$ cat src/rtl/eh2_pkg.sv
// Shared debug-trigger types and constants for the EH2 decode trigger CSR file.
package eh2_pkg;

  typedef struct packed {
    logic        select;
    logic        match;
    logic        store;
    logic        load;
    logic        execute;
    logic        m;
    logic [31:0] tdata2;
  } eh2_trigger_pkt_t;

  localparam logic [11:0] TSELECT = 12'h7A0;
  localparam logic [11:0] TDATA1  = 12'h7A1;
  localparam logic [11:0] TDATA2  = 12'h7A2;

  localparam int unsigned TD1_DMODE   = 27;
  localparam int unsigned TD1_HIT     = 20;
  localparam int unsigned TD1_SELECT  = 19;
  localparam int unsigned TD1_ACTION  = 12;
  localparam int unsigned TD1_CHAIN   = 11;
  localparam int unsigned TD1_MATCH   = 7;
  localparam int unsigned TD1_M       = 6;
  localparam int unsigned TD1_EXECUTE = 2;
  localparam int unsigned TD1_STORE   = 1;
  localparam int unsigned TD1_LOAD    = 0;

  localparam logic [3:0] MCONTROL_TYPE    = 4'h2;
  localparam logic [5:0] MCONTROL_MAXMASK = 6'h1F;

endpackage

$ cat src/rtl/eh2_dec_trigger_reg.sv
// One trigger's mcontrol/tdata2 state with dmode write guard and sticky hit.
// Chain storage exists only when EH2_TRIGGER_CHAIN_EN is defined and CHAIN_CAP is set.
module eh2_dec_trigger_reg
  import eh2_pkg::*;
#(
  parameter bit CHAIN_CAP = 1'b0
) (
  input  logic             clk,
  input  logic             rst,
  input  logic             i_wr_tdata1,
  input  logic             i_wr_tdata2,
  input  logic [31:0]      i_wr_data,
  input  logic             i_dbg_mode,
  input  logic             i_hit_set,
  output logic [31:0]      o_tdata1,
  output logic             o_chain,
  output eh2_trigger_pkt_t o_pkt
);

  logic        r_dmode, r_hit, r_select, r_action, r_match, r_m;
  logic        r_execute, r_store, r_load;
  logic [31:0] r_tdata2;
  logic        w_wr_ok;
  logic        w_wr1;
  logic        w_chain;
  logic        w_unused_cfg;

  // A debug-owned trigger is only writable from debug mode.
  assign w_wr_ok      = ~r_dmode | i_dbg_mode;
  assign w_wr1        = i_wr_tdata1 & w_wr_ok;
  assign w_unused_cfg = CHAIN_CAP;

  always_ff @(posedge clk or posedge rst) begin
    if (rst) begin
      r_dmode   <= 1'b0;
      r_hit     <= 1'b0;
      r_select  <= 1'b0;
      r_action  <= 1'b0;
      r_match   <= 1'b0;
      r_m       <= 1'b0;
      r_execute <= 1'b0;
      r_store   <= 1'b0;
      r_load    <= 1'b0;
      r_tdata2  <= '0;
    end else begin
      if (w_wr1) begin
        if (i_dbg_mode) r_dmode <= i_wr_data[TD1_DMODE];
        r_select  <= i_wr_data[TD1_SELECT];
        r_action  <= i_wr_data[TD1_ACTION];
        r_match   <= i_wr_data[TD1_MATCH];
        r_m       <= i_wr_data[TD1_M];
        r_execute <= i_wr_data[TD1_EXECUTE];
        r_store   <= i_wr_data[TD1_STORE];
        r_load    <= i_wr_data[TD1_LOAD];
      end
      if (i_hit_set)  r_hit <= 1'b1;
      else if (w_wr1) r_hit <= i_wr_data[TD1_HIT];
      if (i_wr_tdata2 && w_wr_ok) r_tdata2 <= i_wr_data;
    end
  end

`ifdef EH2_TRIGGER_CHAIN_EN
  if (CHAIN_CAP) begin : g_chain
    logic r_chain;
    always_ff @(posedge clk or posedge rst) begin
      if (rst)        r_chain <= 1'b0;
      else if (w_wr1) r_chain <= i_wr_data[TD1_CHAIN];
    end
    assign w_chain = r_chain;
  end else begin : g_no_chain
    assign w_chain = 1'b0;
  end
`else
  assign w_chain = 1'b0;
`endif

  assign o_chain = w_chain;

  always_comb begin
    o_tdata1                 = '0;
    o_tdata1[31:28]          = MCONTROL_TYPE;
    o_tdata1[26:21]          = MCONTROL_MAXMASK;
    o_tdata1[TD1_DMODE]      = r_dmode;
    o_tdata1[TD1_HIT]        = r_hit;
    o_tdata1[TD1_SELECT]     = r_select;
    o_tdata1[TD1_ACTION]     = r_action;
    o_tdata1[TD1_CHAIN]      = w_chain;
    o_tdata1[TD1_MATCH]      = r_match;
    o_tdata1[TD1_M]          = r_m;
    o_tdata1[TD1_EXECUTE]    = r_execute;
    o_tdata1[TD1_STORE]      = r_store;
    o_tdata1[TD1_LOAD]       = r_load;
  end

  assign o_pkt.select  = r_select;
  assign o_pkt.match   = r_match;
  assign o_pkt.store   = r_store;
  assign o_pkt.load    = r_load;
  assign o_pkt.execute = r_execute;
  assign o_pkt.m       = r_m;
  assign o_pkt.tdata2  = r_tdata2;

endmodule

$ cat src/rtl/eh2_dec_trigger_csr.sv
// Per-thread debug-trigger CSR file (tselect/tdata1/tdata2, 4 triggers per thread).
// Optional trigger chaining on pairs (0,1)/(2,3) under EH2_TRIGGER_CHAIN_EN.
module eh2_dec_trigger_csr
  import eh2_pkg::*;
#(
  parameter int unsigned NUM_THREADS = 2,
  parameter int unsigned NUM_TRIG    = 4
) (
  input  logic                          clk,
  input  logic                          rst,
  input  logic                          csr_wr_en,
  input  logic                          csr_wr_tid,
  input  logic [11:0]                   csr_wr_addr,
  input  logic [31:0]                   csr_wr_data,
  input  logic                          csr_rd_en,
  input  logic                          csr_rd_tid,
  input  logic [11:0]                   csr_rd_addr,
  output logic [31:0]                   csr_rd_data,
  output logic                          csr_rd_valid,
  input  logic [NUM_THREADS-1:0]        dbg_mode,
  input  logic [NUM_THREADS*NUM_TRIG-1:0] trigger_hit,
  output eh2_trigger_pkt_t [NUM_THREADS-1:0][NUM_TRIG-1:0] trigger_pkt_any
);

  logic [1:0]  w_tsel   [NUM_THREADS];
  logic [31:0] w_tdata1 [NUM_THREADS][NUM_TRIG];
  logic [31:0] w_rd_val;
  logic [31:0] r_rd_data;
  logic        r_rd_valid;

  for (genvar t = 0; t < NUM_THREADS; t++) begin : g_thr
    logic [1:0]          r_tsel;
    logic                w_wr_thr;
    logic [NUM_TRIG-1:0] w_chain;
    logic [NUM_TRIG-1:0] w_hit_set;

    assign w_wr_thr  = csr_wr_en && (csr_wr_tid == 1'(t));
    assign w_tsel[t] = r_tsel;

    always_ff @(posedge clk or posedge rst) begin
      if (rst)
        r_tsel <= '0;
      else if (w_wr_thr && csr_wr_addr == TSELECT && csr_wr_data[31:2] == '0)
        r_tsel <= csr_wr_data[1:0];
    end

`ifdef EH2_TRIGGER_CHAIN_EN
    // A chained pair records hits only when both triggers fire together.
    for (genvar k = 0; k < NUM_TRIG / 2; k++) begin : g_pair
      logic w_lo, w_hi;
      assign w_lo = trigger_hit[t*NUM_TRIG + 2*k];
      assign w_hi = trigger_hit[t*NUM_TRIG + 2*k + 1];
      assign w_hit_set[2*k]   = w_chain[2*k] ? (w_lo & w_hi) : w_lo;
      assign w_hit_set[2*k+1] = w_chain[2*k] ? (w_lo & w_hi) : w_hi;
    end
`else
    logic w_unused_chain;
    assign w_unused_chain = ^w_chain;
    assign w_hit_set      = trigger_hit[t*NUM_TRIG +: NUM_TRIG];
`endif

    for (genvar i = 0; i < NUM_TRIG; i++) begin : g_trig
      eh2_dec_trigger_reg #(
        .CHAIN_CAP ((i % 2) == 0)
      ) u_reg (
        .clk         (clk),
        .rst         (rst),
        .i_wr_tdata1 (w_wr_thr && csr_wr_addr == TDATA1 && r_tsel == 2'(i)),
        .i_wr_tdata2 (w_wr_thr && csr_wr_addr == TDATA2 && r_tsel == 2'(i)),
        .i_wr_data   (csr_wr_data),
        .i_dbg_mode  (dbg_mode[t]),
        .i_hit_set   (w_hit_set[i]),
        .o_tdata1    (w_tdata1[t][i]),
        .o_chain     (w_chain[i]),
        .o_pkt       (trigger_pkt_any[t][i])
      );
    end
  end

  always_comb begin
    w_rd_val = '0;
    case (csr_rd_addr)
      TSELECT: w_rd_val = {30'b0, w_tsel[csr_rd_tid]};
      TDATA1:  w_rd_val = w_tdata1[csr_rd_tid][w_tsel[csr_rd_tid]];
      TDATA2:  w_rd_val = trigger_pkt_any[csr_rd_tid][w_tsel[csr_rd_tid]].tdata2;
      default: w_rd_val = '0;
    endcase
  end

  always_ff @(posedge clk or posedge rst) begin
    if (rst) begin
      r_rd_data  <= '0;
      r_rd_valid <= 1'b0;
    end else begin
      r_rd_valid <= csr_rd_en;
      if (csr_rd_en) r_rd_data <= w_rd_val;
    end
  end

  assign csr_rd_data  = r_rd_data;
  assign csr_rd_valid = r_rd_valid;

endmodule
$ cat config.mk
export PLATFORM = asap7
export DESIGN_NAME = eh2_dec_trigger_csr
export DESIGN_NICKNAME = d
export VERILOG_FILES = /design/src/rtl/eh2_pkg.sv /design/src/rtl/eh2_dec_trigger_reg.sv /design/src/rtl/eh2_dec_trigger_csr.sv
export SDC_FILE = /design/constraint.sdc
export NUM_CORES = 1
export LEC_CHECK = 0
export ABC_AREA = 1
export BUFFER_PORTS_ARGS = -buffer_cell BUFx2_ASAP7_75t_R
export CAP_MARGIN = 20
export CORE_AREA = 2.5 2.5 33 33.2
export CORNER = WC
export CTS_CLUSTER_DIAMETER = 25
export CTS_CLUSTER_SIZE = 30
export DETAILED_ROUTE_END_ITERATION = 10
export DIE_AREA = 0 0 35.5 35.7
export HOLD_SLACK_MARGIN = 2.0
export PLACE_DENSITY = 0.66
export REMOVE_ABC_BUFFERS = 1
export SLEW_MARGIN = 10
export SYNTH_ARGS = -nofsm -noshare
export SYNTH_HDL_FRONTEND = slang
export SYNTH_HIERARCHICAL = 1
export SYNTH_MINIMUM_KEEP_SIZE = 0
export SYNTH_SLANG_ARGS = --single-unit
$ cat constraint.sdc
# times in ps, capacitances in fF
create_clock -name clk -period 720 [get_ports clk]
set_input_delay 180 -clock clk [delete_from_list [all_inputs] [get_ports clk]]
set_output_delay 180 -clock clk [all_outputs]
set_load 10 [all_outputs]
==> results of run 1 <==
-- through the flow --
stage / power (uW) / area, um2 / hold WS (ps) / TNS (ps) / worst slack (ps)
6_report: 736 / 445 / 69.1 / 0 / 151
4_1_cts: 733 / 445 / 65.0 / 0 / 171
2_1_floorplan: 415 / 391 / 96.4 / -52164 / -1104
5_1_grt: 758 / 445 / 63.1 / 0 / 139
3_3_place_gp: 456 / 439 / 97.4 / 0 / 55.9
3_5_place_dp: 456 / 439 / 98.4 / 0 / 59.8
-- layout by cell type, fill, tap and decap left out, types with 56 or more instances in the layout --
cell type                count
AOI211x1_ASAP7_75t_R        60
OAI21x1_ASAP7_75t_R        690
INVx1_ASAP7_75t_R          711
AO21x1_ASAP7_75t_R          56
DFFASRHQNx1_ASAP7_75t_R    365
AOI21x1_ASAP7_75t_R        203
NAND2x1_ASAP7_75t_R        385
TIEHIx1_ASAP7_75t_R        413
BUFx2_ASAP7_75t_R          438
AND2x2_ASAP7_75t_R         217
TIELOx1_ASAP7_75t_R        136
NOR2x1_ASAP7_75t_R         170
-- registers in the layout, summed over array words and instances, names as in the netlist --
name                          cells
g_thr.g_trig.u_reg/r_tdata2     256
g_thr.g_trig.u_reg/r_dmode        8
g_thr.g_trig.u_reg/r_hit          8
g_thr.g_trig.u_reg/r_store        8
g_thr.r_tsel                      4
g_thr.g_trig.u_reg/r_load         8
csr_rd_valid                      1
g_thr.g_trig.u_reg/r_match        8
g_thr.g_trig.u_reg/r_action       8
g_thr.g_trig.u_reg/r_select       8
csr_rd_data                      32
g_thr.g_trig.u_reg/r_m            8
g_thr.g_trig.u_reg/r_execute      8
-- power groups by stage --
stage	combinational, uW	sequential (uW)	clock (uW)
2_1_floorplan	135	279	0
3_3_place_gp	176	279	0
3_5_place_dp	177	279	0
4_1_cts	178	272	284
5_1_grt	189	271	298
6_report	180	271	285
-- worst max-delay path, delay by kind of cell (launching register included) --
family / cells / cell delay, ps
compound gates: 3 / 69
flops: 1 / 126
simple gates: 4 / 158
buf+inv: 3 / 144
-- path summary, 6_finish.rpt --
| path | from | endpoint | slack [ps] | cells after the start |
|---|---|---|---|---|
| worst min register to register | g_thr[1].g_trig[3].u_reg/r_tdata2[1]$_DFFE_PP0P_ | g_thr[1].g_trig[3].u_reg/r_tdata2[1]$_DFFE_PP0P_ | 97 | 3 |
| max in group asynchronous | rst | g_thr[0].g_trig[3].u_reg/r_tdata2[14]$_DFFE_PP0P_ | 417 | 3 |
| worst min-delay path | trigger_hit[3] | g_thr[0].g_trig[3].u_reg/r_hit$_DFFE_PP0P_ | 69 | 3 |
| worst max-delay path | g_thr[1].r_tsel[0]$_DFFE_PP0P_ | csr_rd_data[30]$_DFFE_PP0P_ | 151 | 10 |
| min in group asynchronous | rst | g_thr[0].g_trig[3].u_reg/r_tdata2[29]$_DFFE_PP0P_ | 149 | 2 |
| worst max register to register | g_thr[1].r_tsel[0]$_DFFE_PP0P_ | csr_rd_data[30]$_DFFE_PP0P_ | 151 | 10 |
-- cell type report --
| type | instances | area, um2 | area share [%] |
|---|---|---|---|
| tie cells | 549 | 24.0 | 5.39 |
| multi-input cells | 1867 | 196 | 44.1 |
| repair buffers | 499 | 39.6 | 8.88 |
| inverters | 739 | 33.4 | 7.50 |
| clock buffers | 17 | 5.02 | 1.13 |
| flip-flops and latches | 365 | 138 | 31.1 |
| well taps | 281 | 8.19 | 1.84 |
| clock inverters | 1 | 0.554 | 0.124 |
-- layer usage --
| layer | up-vias | routed length, um | share of wire, % | GRT usage [%] |
|---|---|---|---|---|
| M2 | 17500 | 4480 | 35 | 26.6 |
| M1 | 10900 | - | - | - |
| M6 | 2 | 0 | 0 | 0 |
| M3 | 2262 | 6200 | 48 | 24.2 |
| M5 | 6 | 358 | 2.8 | 1.83 |
| M7 | - | 2 | 0.016 | 0 |
| M4 | 264 | 1820 | 14 | 4.93 |
==> flow_metrics.env, run 1 <==
export IMPL_fin_worst_skew_ps=15.3
export IMPL_element_type_at_the_critical_path_end="register"
export IMPL_netSwitchingPower_uw=297
export IMPL_clkSinkCount=365
export IMPL_tritoncts_num_buffers=16
export IMPL_worst_skew_pair_late_latency_ps=130
export IMPL_grt_start_max_net_pins=81
export IMPL_critical_path_startpoint_type="register"
export IMPL_vdd_ir_drop_worst_mv=1.25
export IMPL_final_max_slew_viol_count=0
export IMPL_slowest_stage="DFFASRHQNx1_ASAP7_75t_R"
export IMPL_syn_instance_count=3494
export IMPL_cts_reportedPaths_clkPinSlew_ps=33
export IMPL_die_area_um2=1270
export IMPL_ant_nets=0
export IMPL_place_port_buffers=408
export IMPL_critPathKind="reg2reg"
export IMPL_globalRoute_totalOverflow=0
export IMPL_filler_cells=5259
export IMPL_drt_wirelength_per_cell_um=2.98
export IMPL_path_cells="NAND2x1 > NAND2x2 > BUFx5 > BUFx16f > BUFx16f > AOI21x1 > NAND2x1 > NAND2x1 > AOI21x1 > AOI21x1"
export IMPL_place_inst=4298
export IMPL_detailed_router_iteration_count_before_antenna_repair=4
export IMPL_route_vias_total=30900
export IMPL_htree_levels=1
export IMPL_worst_path_max_fanout=28
export IMPL_final_core_utilization_pct=48.4
export IMPL_hold_path_class="in2reg"
export IMPL_yosys_warnings=40
export IMPL_cp_arrival_ps=662
export IMPL_clock_root_buffer="BUFx8_ASAP7_75t_R"
export IMPL_syn_to_final_growth_pct=7.64
export IMPL_slowest_delay_ps=126
export IMPL_place_detailed_hpwl_um=9340
export IMPL_remaining_drc_errors=0
export IMPL_floorplan_rows=112
export IMPL_pwr_per_cell_area_nw_per_um2=1650
export IMPL_netlist_area_um2=414
export IMPL_core_area_um2=921
export IMPL_timing_fmax_mhz=1760
export IMPL_drt_iter0_drc=406
export IMPL_vias_in_the_first_global_route=26000
export IMPL_power_leakage_uw=5.08
export IMPL_postSynthAreaPerCell_um2=0.118
export IMPL_unrepaired_setup_endpoints_after_global_routing="false"
export IMPL_cts_path_max_buffers=3
export IMPL_pwr_share_seq_pct=36.9
export IMPL_switching_share_pct=40.4
export IMPL_cts_hold_buf=0
export IMPL_floorplan_die_height_um=35.7
export IMPL_timing_final_hold_violations=0
export IMPL_floorplan_initialDensity_pct=44.9
export IMPL_antennaDiodeCount=0
export IMPL_post_route_min_period_ps=569
export IMPL_tritoncts="done"
export IMPL_timing_max_slew_rel_slack_pct=12.1
export IMPL_result_of_the_run="complete, no violations"
export IMPL_gp_congestion=0.597
export IMPL_finish_net_count=4109
export IMPL_detail_route_wirelength_um=12900
export IMPL_first_pass_grt_wire_length_um=18000
export IMPL_p_int_uw=434
export IMPL_p_clk_share_pct=38.7
export IMPL_maxCapViolCount=0
export IMPL_pin_count=409
export IMPL_finalNonFillerCells=4318
export IMPL_cts_setup_buffers=0
export IMPL_post_route_cells_drive_above_1_share_pct=20.3
export IMPL_postCtsResizedCells=0
export IMPL_finalCritPeriodShare_pct=79.1
export IMPL_routed_via_density=7.15
export IMPL_pwr_share_comb_pct=24.4
export IMPL_worst_pin_slew_ps=281
export IMPL_dieWidth_um=35.5
export IMPL_grt_total_usage_pct=11.8
export IMPL_final_setup_viol_count=0
export IMPL_required_ps=813
Note: power is estimated with default switching activity, not from simulation.
==> run 2, diff against run 1 <==
- PLACE_DENSITY: 0.66 -> 0.68
- clock period: 720 -> 520 ps (I/O delays scaled with it)
==> run 2 against run 1 <==
  * Setup slack lost 110 ps
  * Cell count grew 3.0%
  * Die area is the same
  * Largest cell class unchanged
  * Design area grew 3.1%
  * Highest routed layer is now M5
==> flow_metrics.env, run 2 (synthesis results as in run 1) <==
export IMPL_placement_setup_worst_slack_ps=-42.9
export IMPL_htree_levels=1
export IMPL_syn_to_final_growth_pct=10.9
export IMPL_cts_hold_buf=0
export IMPL_mostFrequentLayoutCell="INVx1_ASAP7_75t_R"
export IMPL_sequential_cell_area_um2=138
export IMPL_largest_register="g_thr.g_trig.u_reg/r_tdata2"
export IMPL_cts_path_max_buffers=3
export IMPL_filler_cells=5136
export IMPL_route_vias_total=31400
export IMPL_multiInputGateArea_um2=196
export IMPL_timing_fmax_mhz=2100
export IMPL_cts_reportedPaths_clkPinSlew_ps=33
export IMPL_post_route_min_period_ps=477
export IMPL_antennaDiodeCount=0
export IMPL_first_pass_grt_wire_length_um=17900
export IMPL_tritoncts="done"
export IMPL_vdd_ir_drop_worst_mv=2.07
export IMPL_fin_worst_skew_ps=15.5
export IMPL_final_setup_viol_count=0
export IMPL_min_to="g_thr[0].g_trig[3].u_reg/r_hit$_DFFE_PP0P_"
export IMPL_largest_register_ffs=256
export IMPL_pin_count=409
export IMPL_worst_reg2reg_path_depth=9
export IMPL_fin_ws_ps=43.4
export IMPL_power_leakage_uw=5.41
export IMPL_result_of_the_run="complete, no violations"
export IMPL_worst_r2r_startpoint="g_thr[0].r_tsel[0]$_DFFE_PP0P_"
export IMPL_vias_in_the_first_global_route=26400
export IMPL_routed_via_density=7.06
export IMPL_grt_start_max_net_pins=45
export IMPL_min_delay_start="trigger_hit[3]"
export IMPL_endpoint_of_the_lowest_slack_register_to_register_path="csr_rd_data[16]$_DFFE_PP0P_"
export IMPL_core_area_um2=921
export IMPL_slowest_delay_ps=90
export IMPL_clock_root_buffer="BUFx8_ASAP7_75t_R"
export IMPL_place_port_buffers=408
export IMPL_final_max_slew_viol_count=0
export IMPL_unrepaired_setup_endpoints_after_global_routing="false"
export IMPL_postCtsResizedCells=0
export IMPL_slowest_stage="DFFASRHQNx1_ASAP7_75t_R"
export IMPL_critPathTopFamily="buffers and inverters"
export IMPL_final_core_utilization_pct=49.8
export IMPL_worst_pin_slew_ps=280
export IMPL_floorplan_die_height_um=35.7
export IMPL_hold_path_cell_count=3
export IMPL_critPathKind="reg2out"
export IMPL_mostFrequentLayoutCells="INVx1_ASAP7_75t_R (711), OAI21x1_ASAP7_75t_R (690), BUFx2_ASAP7_75t_R (495)"
export IMPL_timing_final_hold_violations=0
export IMPL_worst_r2r_setup_slack_ps=48
export IMPL_worst_skew_pair_late_latency_ps=130
export IMPL_maxCapViolCount=0
export IMPL_floorplan_rows=112
export IMPL_cp_arrival_ps=347
export IMPL_tritoncts_num_buffers=16
export IMPL_clkSinkCount=365
export IMPL_drt_iter0_drc=560
export IMPL_detailed_router_iteration_count_before_antenna_repair=4
export IMPL_drt_wirelength_per_cell_um=2.86
export IMPL_element_type_at_the_critical_path_end="output pin"
export IMPL_remaining_drc_errors=0
export IMPL_finish_net_count=4240
export IMPL_dieWidth_um=35.5
export IMPL_detail_route_wirelength_um=12700
export IMPL_critical_path_startpoint_type="register"
export IMPL_floorplan_initialDensity_pct=44.9
export IMPL_worst_path_max_fanout=3
export IMPL_cts_setup_buffers=0
export IMPL_grt_total_usage_pct=11.7
export IMPL_path_cells="INVx1 > BUFx2"
export IMPL_post_route_cells_drive_above_1_share_pct=22.8
export IMPL_die_area_um2=1270
export IMPL_hold_path_class="in2reg"
export IMPL_gp_congestion=0.613
export IMPL_globalRoute_totalOverflow=0
export IMPL_critPathBufInv=2
export IMPL_timing_max_slew_rel_slack_pct=12.6
export IMPL_ant_nets=0
export IMPL_finalCritPeriodShare_pct=91.7
export IMPL_place_detailed_hpwl_um=10200
export IMPL_pwr_per_cell_area_nw_per_um2=2220
export IMPL_required_ps=390
run 2: worst max path at each step:
stage,startpoint,endpoint,slack (ps),cells after the start
floorplan,csr_rd_tid,csr_rd_data[0]$_DFFE_PP0P_,-1254,9
global placement,csr_wr_addr[10],g_thr[1].g_trig[2].u_reg/r_tdata2[18]$_DFFE_PP0P_,-41,12
detailed placement,csr_wr_addr[10],g_thr[1].g_trig[2].u_reg/r_tdata2[10]$_DFFE_PP0P_,-43,12
CTS,g_thr[1].g_trig[1].u_reg/r_tdata2[1]$_DFFE_PP0P_,trigger_pkt_any[191],38,2
global route,g_thr[1].g_trig[1].u_reg/r_tdata2[1]$_DFFE_PP0P_,trigger_pkt_any[191],31,2
finish,g_thr[1].g_trig[2].u_reg/r_tdata2[27]$_DFFE_PP0P_,trigger_pkt_any[255],43,2
run 2: area by class of cell:
class,count,area share [%]
tap,281,1.78
clock buffer,17,1.09
sequential,365,30.1
inverter,739,7.28
tie,549,5.23
timing repair buffer,630,11.6
clock inverter,1,0.121
multi-input combinational,1867,42.8
run 2: layer usage:
metal	GRT usage, %	up-vias	wire length [um]
M6	0	0	0
M4	5.56	282	2030
M7	0	-	0
M2	25.9	17600	4240
M3	23.6	2374	6070
M5	1.88	0	377
M1	-	11100	-
run 2: worst reg2reg max path, delay by kind of cell (launching register included):
| family | cells | stage delay (ps) |
|---|---|---|
| flops | 1 | 130 |
| buf+inv | 2 | 98 |
| simple gates | 4 | 137 |
| compound gates | 3 | 69 |
run 2: through the flow:
stage / std cells / instance area, um2 / total power [uW] / TNS, ps / hold slack (ps)
final: 4449 / 459 / 1020 / 0 / 20.3
after global routing: 4449 / 459 / 1050 / 0 / 16.6
after CTS: 4449 / 459 / 1020 / 0 / 18.5
after detailed placement: 4431 / 454 / 638 / -10473 / 98.4
after global placement: 4431 / 454 / 637 / -10357 / 97.6
after floorplan: 3520 / 391 / 572 / -96210 / 96.4
run 2: power by group:
group / switching (uW) / internal (uW)
Clock: 226 / 165
Sequential: 1.11 / 374
Combinational: 181 / 68.2
Total: 408 / 607
==> run 3, diff against run 2 <==
- GPL_TIMING_DRIVEN: default -> 0
==> run 3 against run 2 <==
  * Highest routed layer is now M6
  * Sequential share of layout area shrank 1.7 points
  * Design area rose by 6.1%
  * The flow now finishes with violations (negative setup slack)
  * Via count is 0.63% higher
  * Largest cell class unchanged
  * Register-to-register slack worse by 33 ps
==> flow_metrics.env, run 3 (synthesis results as in run 1) <==
export IMPL_result_of_the_run="complete, but fails checks"
export IMPL_failing_checks="negative setup slack"
export IMPL_globalRoute_totalOverflow=0
export IMPL_timing_fmax_mhz=1890
export IMPL_finalCritPeriodShare_pct=102
export IMPL_post_route_cells_drive_above_1_share_pct=24.8
export IMPL_floorplan_die_height_um=35.7
export IMPL_multiInputGateArea_um2=198
export IMPL_final_setup_viol_count=27
export IMPL_vdd_ir_drop_worst_mv=1.97
export IMPL_finalNonFillerCells=4505
export IMPL_dr_wl_m4_um=1890
export IMPL_cts_reportedPaths_clkPinSlew_ps=32
export IMPL_vias_in_the_first_global_route=26500
export IMPL_ant_nets=0
export IMPL_maxCapViolCount=0
export IMPL_timing_max_slew_rel_slack_pct=36.7
export IMPL_routed_wire_length_on_m3_um=6380
export IMPL_pwr_per_cell_area_nw_per_um2=2190
export IMPL_tritoncts="done"
export IMPL_floorplan_initialDensity_pct=44.9
export IMPL_fin_ws_ps=-8.65
export IMPL_hold_path_class="in2reg"
export IMPL_core_area_um2=921
export IMPL_worst_pin_slew_ps=202
export IMPL_grt_start_max_net_pins=72
export IMPL_fin_worst_skew_ps=15.3
export IMPL_first_pass_grt_wire_length_um=18300
export IMPL_critPathKind="in2reg"
export IMPL_syn_to_final_growth_pct=17.7
export IMPL_clkSinkCount=365
export IMPL_clock_root_buffer="BUFx8_ASAP7_75t_R"
export IMPL_route_vias_total=31600
export IMPL_htree_levels=1
export IMPL_required_ps=611
export IMPL_detail_route_wirelength_um=13200
export IMPL_pin_count=409
export IMPL_routed_via_density=7.01
export IMPL_place_detailed_hpwl_um=10200
export IMPL_largest_register="g_thr.g_trig.u_reg/r_tdata2"
export IMPL_placement_setup_worst_slack_ps=-493
export IMPL_drt_wirelength_per_cell_um=2.94
export IMPL_finish_net_count=4296
export IMPL_floorplan_rows=112
export IMPL_filler_cells=4939
export IMPL_timing_hold_ws_ps=20.1
export IMPL_cts_path_max_buffers=3
export IMPL_final_max_slew_viol_count=0
export IMPL_place_inst=4382
export IMPL_tritoncts_num_buffers=16
export IMPL_timing_final_hold_violations=0
export IMPL_mostFrequentLayoutCells="INVx1_ASAP7_75t_R (708), OAI21x1_ASAP7_75t_R (690), BUFx2_ASAP7_75t_R (457)"
export IMPL_critical_path_startpoint_type="input port"
export IMPL_element_type_at_the_critical_path_end="register"
export IMPL_grt_total_usage_pct=12.1
export IMPL_cp_arrival_ps=620
export IMPL_worst_skew_pair_late_latency_ps=132
export IMPL_drt_iter0_drc=524
export IMPL_post_layout_power_uw=1070
export IMPL_sequential_cell_area_um2=138
export IMPL_wl_m2_um=4470
export IMPL_remaining_drc_errors=0
export IMPL_worst_path_max_fanout=71
export IMPL_gp_congestion=0.563
export IMPL_die_area_um2=1270
export IMPL_place_port_buffers=408
export IMPL_dieWidth_um=35.5
export IMPL_detailed_router_iteration_count_before_antenna_repair=4
export IMPL_largest_register_ffs=256
export IMPL_worst_r2r_setup_slack_ps=14
export IMPL_power_leakage_uw=6.17
export IMPL_mostFrequentLayoutCell="INVx1_ASAP7_75t_R"
export IMPL_post_route_min_period_ps=529
export IMPL_antennaDiodeCount=0
## run 3: cell types whose count changed in the layout (fill, tap and decap cells not counted), moves of 25 or more
| cell | change |
|---|---|
| BUFx12f_ASAP7_75t_R | +34 |
| BUFx16f_ASAP7_75t_R | +35 |
| BUFx4f_ASAP7_75t_R | +25 |
| NAND2x1_ASAP7_75t_R | -33 |
| BUFx2_ASAP7_75t_R | -38 |
| NAND2x2_ASAP7_75t_R | +33 |
## run 3: critical path: stages
cell                    delay [ps]
BUFx24_ASAP7_75t_R              38
BUFx24_ASAP7_75t_R              59
CKINVDCx20_ASAP7_75t_R          16
BUFx3_ASAP7_75t_R               58
BUFx24_ASAP7_75t_R              64
AOI21x1_ASAP7_75t_R             55
NAND2x2_ASAP7_75t_R             30
NAND2x1_ASAP7_75t_R             18
NAND2x1_ASAP7_75t_R             18
AOI21x1_ASAP7_75t_R             21
AOI21x1_ASAP7_75t_R             20
## run 3: report_power, final
group	internal (uW)	total [uW]	switching, uW
clock network	165	393	228
logic	99.1	299	194
registers	374	376	1.11
total	638	1070	423
## run 3: final cells by class
| class | instances | share of cell area (%) |
|---|---|---|
| Sequential cell | 365 | 28.4 |
| Multi-Input combinational cell | 1867 | 40.7 |
| Inverter | 739 | 7.05 |
| Clock inverter | 1 | 0.114 |
| Timing Repair inverter | 3 | 0.114 |
| Timing Repair Buffer | 683 | 16.0 |
| Clock buffer | 17 | 1.03 |
| Tap cell | 281 | 1.68 |
| Tie cell | 549 | 4.93 |
## run 3: final timing paths
kind                                                                    from                                                 to  cells past startpoint
setup / recovery                                                  csr_rd_tid                        csr_rd_data[24]$_DFFE_PP0P_                     11
hold / removal                                                trigger_hit[0]         g_thr[0].g_trig[0].u_reg/r_hit$_DFFE_PP0P_                      3
setup reg to reg                              g_thr[1].r_tsel[0]$_DFFE_PP0P_                        csr_rd_data[18]$_DFFE_PP0P_                     12
hold reg to reg            g_thr[1].g_trig[0].u_reg/r_tdata2[18]$_DFFE_PP0P_  g_thr[1].g_trig[0].u_reg/r_tdata2[18]$_DFFE_PP0P_                      3
max in group asynchronous                                                rst      g_thr[1].g_trig[0].u_reg/r_action$_DFFE_PP0P_                      4
min in group asynchronous                                                rst   g_thr[0].g_trig[1].u_reg/r_tdata2[9]$_DFFE_PP0P_                      2
## run 3: timing repair
item | in CTS | in global routing
setup endpoints to repair | 272 | 152
gates resized for setup | 80 | 31
setup buffers | 52 | 47
hold buffers | 0 | 0
cloned | 13 | 2
pin swaps | 27 | 30
## run 3: layer usage
metal / vias to the layer above / GRT usage (%) / share of wire, %
M7: - / 0 / 0
M6: 0 / 0 / 0.038
M5: 2 / 2.36 / 3.7
M3: 2392 / 25.0 / 48
M1: 11200 / - / -
M4: 312 / 5.20 / 14
M2: 17600 / 26.2 / 34
## run 3: per-stage QoR
| step | cell area [um2] | util [%] | setup TNS [ps] |
|---|---|---|---|
| floorplan | 391 | - | -96210 |
| global placement | 429 | 46.6 | -237119 |
| detailed placement | 465 | 50.5 | -61624 |
| CTS | 482 | 52.3 | -47.3 |
| global route | 487 | 52.9 | -5.27 |
| finish | 487 | 52.9 | -69.8 |
